===== src/rtl/if_id_pipe_if.sv =====
// -----------------------------------------------------------------------------
// if_id_pipe_if
//   Bundles the fetch-side and decode-side handshakes of the IF/ID stage,
//   plus the flush strobe and the occupancy status.
//   master : driven by the fetch/decode environment (flush, in_*, out_ready)
//   slave  : the pipeline stage itself (in_ready, out_*, occupancy)
// -----------------------------------------------------------------------------
interface if_id_pipe_if #(
    parameter int INSTR_W = 32,
    parameter int PC_W    = 32
);
    logic               flush;
    logic               in_valid;
    logic               in_ready;
    logic [INSTR_W-1:0] in_instr;
    logic [PC_W-1:0]    in_npc;
    logic               out_valid;
    logic               out_ready;
    logic [INSTR_W-1:0] out_instr;
    logic [PC_W-1:0]    out_npc;
    logic [1:0]         occupancy;

    modport master (
        output flush, in_valid, in_instr, in_npc, out_ready,
        input  in_ready, out_valid, out_instr, out_npc, occupancy
    );

    modport slave (
        input  flush, in_valid, in_instr, in_npc, out_ready,
        output in_ready, out_valid, out_instr, out_npc, occupancy
    );
endinterface


===== src/rtl/if_id_pipe.sv =====
// -----------------------------------------------------------------------------
// if_id_pipe
//   IF/ID pipeline register with valid/ready handshake, synchronous flush and a
//   2-entry skid buffer. The main register drives decode; the skid register
//   catches the one word fetch may still push in the cycle decode stalls, so
//   in_ready can be a flop rather than a combinational function of out_ready.
// Ports
//   clk   : rising-edge clock
//   reset : asynchronous, active-low reset
//   bus   : slave side of if_id_pipe_if (flush, in_* handshake, out_* handshake,
//           occupancy)
// -----------------------------------------------------------------------------
module if_id_pipe #(
    parameter int                 INSTR_W   = 32,
    parameter int                 PC_W      = 32,
    parameter logic [INSTR_W-1:0] NOP_INSTR = INSTR_W'(32'h00000013)
) (
    input  logic        clk,
    input  logic        reset,
    if_id_pipe_if.slave bus
);

    typedef enum logic [1:0] {
        S_EMPTY = 2'd0,
        S_ONE   = 2'd1,
        S_FULL  = 2'd2
    } state_t;

    state_t             r_state;
    logic               r_in_ready;
    logic [INSTR_W-1:0] r_main_instr;
    logic [PC_W-1:0]    r_main_npc;
    logic [INSTR_W-1:0] r_skid_instr;
    logic [PC_W-1:0]    r_skid_npc;

    logic w_out_valid;
    logic w_acc;
    logic w_pop;
    logic w_load_main_in;
    logic w_load_main_skid;
    logic w_load_skid;

    assign w_out_valid = (r_state != S_EMPTY);
    assign w_acc       = bus.in_valid & r_in_ready;
    assign w_pop       = w_out_valid & bus.out_ready;

    // Data-path steering; writes in a flush cycle are harmless because the
    // state goes EMPTY and the valid bit masks whatever was loaded.
    always_comb begin
        w_load_main_in   = 1'b0;
        w_load_main_skid = 1'b0;
        w_load_skid      = 1'b0;
        case (r_state)
            S_EMPTY: w_load_main_in   = w_acc;
            S_ONE: begin
                w_load_main_in   = w_acc & w_pop;
                w_load_skid      = w_acc & ~w_pop;
            end
            S_FULL:  w_load_main_skid = w_pop;
            default: ;
        endcase
    end

    // Occupancy FSM; in_ready is registered as (next state != FULL).
    always_ff @(posedge clk or negedge reset) begin
        if (!reset) begin
            r_state    <= S_EMPTY;
            r_in_ready <= 1'b1;
        end else if (bus.flush) begin
            r_state    <= S_EMPTY;
            r_in_ready <= 1'b1;
        end else begin
            case (r_state)
                S_EMPTY: begin
                    if (w_acc) r_state <= S_ONE;
                    r_in_ready <= 1'b1;
                end
                S_ONE: begin
                    if (w_acc && !w_pop) begin
                        r_state    <= S_FULL;
                        r_in_ready <= 1'b0;
                    end else begin
                        if (!w_acc && w_pop) r_state <= S_EMPTY;
                        r_in_ready <= 1'b1;
                    end
                end
                S_FULL: begin
                    // in_ready is low here, so no accept can coincide
                    if (w_pop) begin
                        r_state    <= S_ONE;
                        r_in_ready <= 1'b1;
                    end
                end
                default: begin
                    r_state    <= S_EMPTY;
                    r_in_ready <= 1'b1;
                end
            endcase
        end
    end

    // Data registers carry no reset; only the valid state is reset.
    always_ff @(posedge clk) begin
        if (w_load_main_in) begin
            r_main_instr <= bus.in_instr;
            r_main_npc   <= bus.in_npc;
        end else if (w_load_main_skid) begin
            r_main_instr <= r_skid_instr;
            r_main_npc   <= r_skid_npc;
        end
        if (w_load_skid) begin
            r_skid_instr <= bus.in_instr;
            r_skid_npc   <= bus.in_npc;
        end
    end

    assign bus.in_ready  = r_in_ready;
    assign bus.out_valid = w_out_valid;
    assign bus.out_instr = w_out_valid ? r_main_instr : NOP_INSTR;
    assign bus.out_npc   = w_out_valid ? r_main_npc   : '0;
    assign bus.occupancy = r_state;

endmodule

===== src/flat_wrapper.sv =====
// flat-port wrapper written by rule: the top's interface ports become plain ports
module if_id_pipe_flat 
#(
    parameter int                 INSTR_W   = 32,
    parameter int                 PC_W      = 32,
    parameter logic [INSTR_W-1:0] NOP_INSTR = INSTR_W'(32'h00000013)
)
  (clk, reset, bus_flush, bus_in_valid, bus_in_instr, bus_in_npc, bus_out_ready, bus_in_ready, bus_out_valid, bus_out_instr, bus_out_npc, bus_occupancy);
  if_id_pipe_if #(.INSTR_W(INSTR_W), .PC_W(PC_W)) bus_i ();
  input  logic clk;
  input  logic reset;
  input wire logic [$bits(bus_i.flush)-1:0] bus_flush;
  input wire logic [$bits(bus_i.in_valid)-1:0] bus_in_valid;
  input wire logic [$bits(bus_i.in_instr)-1:0] bus_in_instr;
  input wire logic [$bits(bus_i.in_npc)-1:0] bus_in_npc;
  input wire logic [$bits(bus_i.out_ready)-1:0] bus_out_ready;
  output wire logic [$bits(bus_i.in_ready)-1:0] bus_in_ready;
  output wire logic [$bits(bus_i.out_valid)-1:0] bus_out_valid;
  output wire logic [$bits(bus_i.out_instr)-1:0] bus_out_instr;
  output wire logic [$bits(bus_i.out_npc)-1:0] bus_out_npc;
  output wire logic [$bits(bus_i.occupancy)-1:0] bus_occupancy;
  assign bus_i.flush = bus_flush;
  assign bus_i.in_valid = bus_in_valid;
  assign bus_i.in_instr = bus_in_instr;
  assign bus_i.in_npc = bus_in_npc;
  assign bus_i.out_ready = bus_out_ready;
  assign bus_in_ready = bus_i.in_ready;
  assign bus_out_valid = bus_i.out_valid;
  assign bus_out_instr = bus_i.out_instr;
  assign bus_out_npc = bus_i.out_npc;
  assign bus_occupancy = bus_i.occupancy;
  if_id_pipe #(.INSTR_W(INSTR_W), .PC_W(PC_W), .NOP_INSTR(NOP_INSTR)) u_core (.clk(clk), .reset(reset), .bus(bus_i));
endmodule

===== config.mk =====
export PLATFORM = ihp-sg13g2
export DESIGN_NAME = if_id_pipe_flat
export DESIGN_NICKNAME = d
export VERILOG_FILES = /design/src/rtl/if_id_pipe_if.sv /design/src/rtl/if_id_pipe.sv /design/src/flat_wrapper.sv
export SDC_FILE = /design/constraint.sdc
export NUM_CORES = 1
export LEC_CHECK = 0
export CAP_MARGIN = 20
export CORE_AREA = 20 20 228 231
export CTS_BUF_LIST = sg13g2_buf_4 sg13g2_buf_8
export DETAILED_ROUTE_END_ITERATION = 8
export DIE_AREA = 0 0 248 251
export DONT_BUFFER_PORTS = 1
export GPL_TIMING_DRIVEN = 0
export SETUP_SLACK_MARGIN = 0.3
export SLEW_MARGIN = 20
export SYNTH_ARGS = -nofsm -noshare
export SYNTH_HDL_FRONTEND = slang
export SYNTH_SLANG_ARGS = --single-unit

===== constraint.sdc =====
create_clock -name clk -period 1.3 [get_ports clk]
set_input_delay 0.39 -clock clk [delete_from_list [all_inputs] [get_ports clk]]
set_output_delay 0.39 -clock clk [all_outputs]
set_load 0.02 [all_outputs]

### After elaboration in Yosys (flattened, before gate mapping)

Cells that the tools add are included.

* register bits after elaboration: 131
* bits of input ports: 69
* output and inout bits: 68
* logic and storage cells: 43

* eq/ne operators: 5
* muxes and demuxes: 19
* bitwise logic cells: 5
* reductions and logical operators: 8

Operators by type and width (number)
* 2-to-1 mux 32 bit: 6
* 2-to-1 mux 2 bit: 5
* != test 3 x 2 -> 1 bit (second input constant): 2
* case mux 2 bit (3 select lines): 1
* 2-to-1 mux 1 bit: 5
* bitwise AND 1 bit: 4
* != test 4 x 2 -> 1 bit (second input constant): 1
* case mux 1 bit (2 select lines): 2
* nonzero test 2 bit: 2
* AND reduction 3 bit: 1
* == test 2 x 1 -> 1 bit (second input constant): 1
* == test 2 bit (second input constant): 1
* logical AND 1 bit: 2
* logical NOT 1 bit: 2
* logical NOT 2 bit: 1
* NOT 1 bit: 1

### Depth between registers and ports, before layout

Gate-level depths: netlist (run 1).

* depth in word-level cells: 7
* mapped depth: 8
* mapped depth without buffers: 4

### Worst setup path after synthesis (run 1)

Ideal clock, no wire load.

* path type: register to output
* start point: register u_core.r_state[1], in the netlist u_core.bus.occupancy[1]
* end point: output port bus_out_instr[10]
* data arrival time: 0.796 ns
* required time: 0.910 ns
* path slack: 0.114 ns
* cell stages (with the launch flop): 6
* buffers on the path: 3
* cells stage by stage: dfrbpq_1 buf_8 nor2_1 buf_1 buf_1 nor2_1

* cells in the longest elaborated chain, start to end: 2

RTL lines
* start, declared: line if_id_pipe.sv:29 `state_t r_state;`
* start signal, assigned: line if_id_pipe.sv:67 `r_state <= S_EMPTY;`
* start signal, assigned: line if_id_pipe.sv:70 `r_state <= S_EMPTY;`
* start signal, assigned: line if_id_pipe.sv:75 `if (w_acc) r_state <= S_ONE;`
* nonzero test 2 bit: line if_id_pipe.sv:43 `assign w_out_valid = (r_state != S_EMPTY);`
* 2-to-1 mux 32 bit: line if_id_pipe.sv:119 `assign bus.out_instr = w_out_valid ? r_main_instr : NOP_INSTR;`
* end, declared: line flat_wrapper.sv:19 `output wire logic [$bits(bus_i.out_instr)-1:0] bus_out_instr;`

Every way passes these cells.

### Worst setup path after layout (run 1)

* start point: register u_core.r_state[1], in the netlist u_core.bus.occupancy[1]
* end point: output port bus_out_instr[6]

The elaborated chain is that of the path after synthesis.

==> metrics.md, run 1 <==
| Metric | Value |
|---|---|
| CTS tree | built |
| Top delay family on crit path | buffers and inverters |
| Max-slew headroom | 90.8% |
| Vias/cell | 5.29 |
| Clock tree sinks | ~130 |
| RSZ-0062 raised after global routing | yes |
| Share of cells above drive strength 1 | 30.1% |
| Worst EP arrival | 1090 ps |
| Layout Nets | 835 |
| Hold-fix buffers, CTS | 0 |
| # H-tree levels | 5 |
| Inserted Clock Buffers | just under 50 |
| Clock buffer depth | 3 |
| Most frequent cells in the layout | 128 x dfrbpq_1, 128 x tiehi, 81 x buf_8, 71 x inv_1, 65 x a22oi_1 |
| Overflow after GRT | 0 |
| TAP cells | 0 |
| Worst skew pair latency | 300 ps |
| Max incr delay on CP | 230 ps |
| Via count | 4064 |
| Cell breakdown of the critical path | buf_8 -> nor2_2 -> buf_8 -> buf_16 -> buf_16 -> nor2_2 |
| Distinct cell type count after synthesis | 23 |
| WL/cell | between 30 and 40 um |
| Levels on crit path | 6 |
| Core ar. | ~43000 sq um |
| Worst Skew | 4.88 ps |
| Global-route wire length before repair | 35700 um |
| Slowest cell on the critical path | dfrbpq_2 |
| Clk network pwr share | 32.8% |
| CP startpoint kind | register |
| Initial antenna violation count | 0 |
| Final Hold Fails | 0 |
| Number of global-route vias before repair | 4468 |
| Count of final setup violators | 191 |
| Die Span Y | 251 um |
| VDD IR max | 0.0136 V |
| Reg2reg path depth | 13 |
| Max-slew violations | 0 |
| Power Internal | between 10000 and 15000 uW |
| Status | finished, violations left |
| Sw frac | 18.5% |
| FMAX | 678 MHz |
| Residual DRC | 0 |
| Cells after synthesis | 510 |
| Max Cap Viol | 0 |
| Die ar. | approximately 62000 sq um |
| Clk root buf | buf_8 |
| Largest net degree at the start of global routing | 17 |
| Area grow syn2layout | 47.1% |
| Synthesis warning total | 1 |
| Final WL | approximately 25000 um |
| ANT cells | 0 |
| Violated checks | max-fanout violations, negative setup slack |
| Switching power | 2310 uW |
| Final worst slack | -176 ps |
| Starting Density | 24.6% |
| Sequential Power Share | 54.4% |
| Final worst path period need | approximately 1500 ps |
| Worst Hold Class | primary input to register |
| Worst path bufs/invs | 4 |
| Final core occ | between 30% and 40% |
| Final GP Congestion | a little over 0.5 |
| Chip width | 248 um |
| Pwr Density | 803 nW/um^2 |
| Site Rows | 55 |
| Critical path endpoint category | output pin |
| GR Util All Layers | 5.35% |
| Final period util | 114% |
| Pleak | between 1.5 and 2 uW |
| Area after DPL | 11900 sq um |
| Required time at the worst-slack endpoint | ~900 ps |
| Logic gate share of total power | between 10% and 20% |
| Fin area | 15600 sq um |
| Max-fanout violation count | 1 |
| Post-route ant nets | 0 |
| Drt first pass iters | 4 |
| CTS clk-pin slew, worst paths | 20 ps |
| Starting DRT DRC Count | 137 |
| Main synth FF type | dfrbpq_1 |
| Number of port buffers | 0 |
| Dpl hpwl | 19000 um |
| Critical path fanouts, max | 8 |
| Slew @ Worst Pin | 231 ps |
| Register-to-register setup slack | -170 ps |
| Cell Area, Synth | ~11000 sq um |
| Top Ports | approximately 140 |
| Worst Path Class, Setup | register to output pin |
| Worst Hold Depth | 1 |
| Syn_area_per_cell | 20.8 sq um |
| Register area share after synthesis | 60.4% |
| Seq cells post-synth | 131 |
## power groups by stage
stage | clock network [uW] | logic [uW] | registers (uW)
3_5_place_dp | 0 | 1190 | 6860
3_3_place_gp | 0 | 1120 | 6830
6_report | 4120 | 1600 | 6820
2_1_floorplan | 0 | 928 | 6780
4_1_cts | 4180 | 1570 | 6820
5_1_grt | 4380 | 1750 | 6880
## layer usage
layer   vias up  GRT usage (%)  routed length, um
Metal1     2226              -                  -
Metal3       31           8.39              10700
Metal5        -              0                  0
Metal4        0              0                259
Metal2     1807           13.6              13900
## kinds of logic after synthesis
| kind of cell | Yosys count | share of synthesized area, % |
|---|---|---|
| AOI/OAI and AO/OA | 131 | 12.3 |
| DFF | 131 | 60.4 |
| buffers and inverters | 106 | 10.5 |
| and+or+nand+nor | 76 | 5.62 |
| muxes | 64 | 10.9 |
| xor gates and xnor gates | 1 | 0.137 |
| other | 1 | 0.0684 |
## repair_timing
| action | 4_1_cts | 5_1_grt |
|---|---|---|
| endpoints found under the setup margin | 196 | 198 |
| resized for setup | 218 | 37 |
| setup buffers | 28 | 16 |
| pin swaps | 22 | 25 |
| hold endpoints to repair | 0 | 0 |
## cell usage after synthesis (2+ instances only)
master      n  area, sq um
dfrbpq_1  131         6420
o21ai_1    64          581
a21oi_1     2         18.1
buf_1       7         50.8
mux2_1     64         1160
nor2_1     65          472
nand2_1     3         21.8
buf_2       8         72.6
buf_8       9          212
inv_1      69          376
a22oi_1    65          705
buf_4       6         87.1
buf_16      7          318
## flip-flops by register name, summed over array words and instances (netlist names)
signal,count
u_core.r_main_instr,32
u_core.r_main_npc,32
u_core.r_skid_instr,32
u_core.r_skid_npc,32
u_core.bus.occupancy,2
u_core.bus.in_ready,1
## metrics by stage
stage	setup WS, ps	setup TNS [ps]	hold slack (ps)	instances	power (uW)
final	-176	-23270	140	768	12500
after global routing	-274	-37750	107	768	13000
after CTS	-219	-28060	126	752	12600
after detailed placement	-661	-61150	294	671	8040
after global placement	-92.9	-1590	291	637	7950
after floorplan	201	0	279	637	7710
## cell type report
| type | instances | area (sq um) |
|---|---|---|
| fillers | 2671 | 27600 |
| flip-flops and latches | 131 | 6420 |
| multi-input cells | 272 | 3330 |
| repair buffers | 78 | 2240 |
| clock buffers | 49 | 1160 |
| plain buffers | 37 | 1140 |
| tie cells | 128 | 929 |
| inverters | 69 | 390 |
| clock inverters | 4 | 21.8 |
## final timing paths
path / from / endpoint
min in group asynchronous: reset / u_core.bus.occupancy[1]
max in group asynchronous: reset / u_core.bus.in_ready
setup reg to reg: u_core.bus.occupancy[1] / u_core.r_main_instr[20]
hold / removal: bus_flush / u_core.bus.occupancy[0]
hold reg to reg: u_core.r_main_instr[17] / u_core.r_main_instr[17]
setup / recovery: u_core.bus.occupancy[1] / bus_out_instr[6]
(Power assumes the default switching activity.)
==> run 2: changes to the inputs <==
Settings changed: ABC_AREA set to 1, CORE_AREA 20 20 228 231 to 20 20 230 233, DIE_AREA 0 0 248 251 to 0 0 250 253.
==> metrics.md, run 2 <==
| Metric | Value |
|---|---|
| Area grow syn2layout | 37.1% |
| Final GP Congestion | 0.509 |
| Clk root buf | buf_8 |
| Cell breakdown of the critical path | nor2_2 -> buf_8 -> buf_4 -> buf_8 -> nor2b_2 |
| Area leader, netlist | dfrbpq_1 |
| Distinct cell type count after synthesis | 22 |
| Residual DRC | 0 |
| Most frequent cells in the layout | 129 x dfrbpq_1, 128 x tiehi, 72 x nand2_1, 70 x buf_8 |
| CTS clk-pin slew, worst paths | approximately 20 ps |
| Required time at the worst-slack endpoint | 910 ps |
| Synth area leaders | dfrbpq_1 59%, mux2_1 11%, nand2_1 9.0% |
| Site Rows | 55 |
| Setup TNS | -6140 ps |
| Worst Skew | approximately 6 ps |
| Final worst path period need | approximately 1400 ps |
| Via count | slightly below 4000 |
| CTS tree | built |
| Max-slew violations | 0 |
| Violated checks | max-fanout violations, negative setup slack |
| ANT cells | 0 |
| Drt first pass iters | 4 |
| Max-fanout violation count | 1 |
| WL/cell | approximately 32 um |
| Chip width | around 250 um |
| CP most frequent cell | buf_8 |
| Metal3 WL | 10900 um |
| Worst Hold Class | primary input to async pin |
| VDD IR max | approximately 0.016 V |
| Vias/cell | 5.34 |
| Dpl hpwl | 18300 um |
| Critical path endpoint category | output pin |
| Final worst slack | -138 ps |
| Clock tree sinks | 131 |
| Worst EP arrival | 1050 ps |
| Die ar. | 63300 sq um |
| FMAX | between 600 and 700 MHz |
| Max-slew headroom | 92.1% |
| # H-tree levels | 5 |
| Share of cells above drive strength 1 | 35.5% |
| Global-route wire length before repair | 34600 um |
| Inserted Clock Buffers | 49 |
| DRT Metal2 WL | 12500 um |
| Layout Nets | 811 |
| Pwr Density | 973 nW/um^2 |
| Post-synth top area share | 59.1% |
| Final WL | 23700 um |
| Overflow after GRT | 0 |
| Cells after synthesis | 521 |
| Post-route ant nets | 0 |
| Top Ports | 137 |
| Number of global-route vias before repair | roughly 4400 |
| Pleak | 1.92 uW |
| Max incr delay on CP | 260 ps |
| CP startpoint kind | register |
| Initial antenna violation count | 0 |
| Dpl ws | -660 ps |
| Slowest cell on the critical path | dfrbpq_2 |
| Count of final setup violators | 64 |
| Clock buffer depth | 3 |
| Main synth FF type | dfrbpq_1 |
| Most common cell after layout, fill and taps aside | dfrbpq_1 |
| RSZ-0062 raised after global routing | yes |
| WL Metal4 | 192 um |
| Largest net degree at the start of global routing | 17 |
| Final Hold Fails | 0 |
| Top post-synthesis cells by count | 135 x nand2_1, 131 x dfrbpq_1, 64 x a22oi_1, 64 x mux2_1, 64 x nor2b_1 |
| Register area share after synthesis | 59.1% |
| Starting Density | 24.9% |
| Cell Area, Synth | 10900 sq um |
| Worst Path Class, Setup | register to output pin |
| Max Cap Viol | 0 |
| Seq cells post-synth | ~130 |
| Die Span Y | 253 um |
| Syn_area_per_cell | 20.8 sq um |
| Core ar. | approximately 44000 sq um |
| Final period util | 111% |
| Number of port buffers | 0 |
| Area after DPL | 12600 sq um |
| Starting DRT DRC Count | 66 |
| Critical path fanouts, max | 8 |
| Synthesis warning total | 1 |
| TAP cells | 0 |
| Slew @ Worst Pin | 197 ps |
| Status | finished, violations left |
| Final core occ | 34.2% |
| Worst skew pair latency | 300 ps |
| Fin area | 14900 sq um |
| Cell with the most instances after synthesis | nand2_1 |
| GR Util All Layers | 5.06% |
## run 2: changes by cell type after synthesis, moves of 3 or more
cell / before / now
buf_2: 8 / 1
buf_8: 9 / 15
inv_1: 69 / 5
inv_2: 0 / 3
nand2_1: 3 / 135
nand2b_1: 0 / 4
nor2_1: 65 / 3
nor2_2: 0 / 4
nor2b_1: 1 / 64
o21ai_1: 64 / 1
## run 2: repair_timing
item / 4_1_cts / 5_1_grt
resized for setup: 115 / 19
pin swaps: 4 / 6
setup endpoints to repair: 189 / 193
setup buffers: 7 / 2
hold buffers: 0 / 0
endpoints found under the hold margin: 0 / 0
## run 2: area by class of cell
class / instances / area, sq um
Fill cell: 2758 / 28700
Sequential cell: 131 / 6420
Multi-Input combinational cell: 345 / 4060
Clock buffer: 49 / 1160
Timing Repair Buffer: 43 / 1120
Buffer: 36 / 1110
Tie cell: 128 / 929
Inverter: 8 / 68.9
Clock inverter: 4 / 21.8
## run 2: final timing paths
kind                                          from                      end  slack (ps)  cells after the start
setup / recovery           u_core.bus.occupancy[1]           bus_out_npc[7]        -140                      5
hold / removal                               reset      u_core.bus.in_ready         190                      0
setup reg to reg           u_core.bus.occupancy[0]  u_core.r_skid_instr[13]         150                      9
hold reg to reg               u_core.r_main_npc[2]     u_core.r_main_npc[2]         290                      2
max in group asynchronous                    reset      u_core.bus.in_ready        1090                      0
min in group clk                   bus_in_instr[6]   u_core.r_skid_instr[6]         220                      1
## run 2: cell families (layout without fill, tap and decap cells)
kind of cell | count (synthesis) | count (layout) | synth area share [%]
buffers and inverters | 44 | 140 | 7.77
DFF | 131 | 131 | 59.1
muxes | 64 | 64 | 10.7
and+or+nand+nor | 216 | 216 | 15.9
other | 1 | 128 | 0.0668
AOI/OAI and AO/OA | 65 | 65 | 6.48
## run 2: critical path, delay by kind of cell (launching register included)
kind	cells	cell delay, ps
flops	1	260
buf+inv	3	300
simple gates	2	190
## run 2: stage by stage
stage	total power (uW)	cells	hold WS (ps)
5_1_grt	15100	744	148
4_1_cts	14500	741	152
2_1_floorplan	9470	648	268
3_3_place_gp	9900	648	279
3_5_place_dp	10000	681	282
6_report	14500	744	188
## run 2: power by group
part	internal [uW]	total (uW)	switching (uW)
sequential	7180	7630	448
clock	2760	4130	1370
combinational	1600	2730	1130
total	11500	14500	2950
## run 2: layer usage
metal	vias up	GRT usage (%)	part of all wire [%]
Metal5	-	0	0
Metal4	0	0	0.81
Metal3	21	8.65	46
Metal2	1755	11.9	53
Metal1	2200	-	-
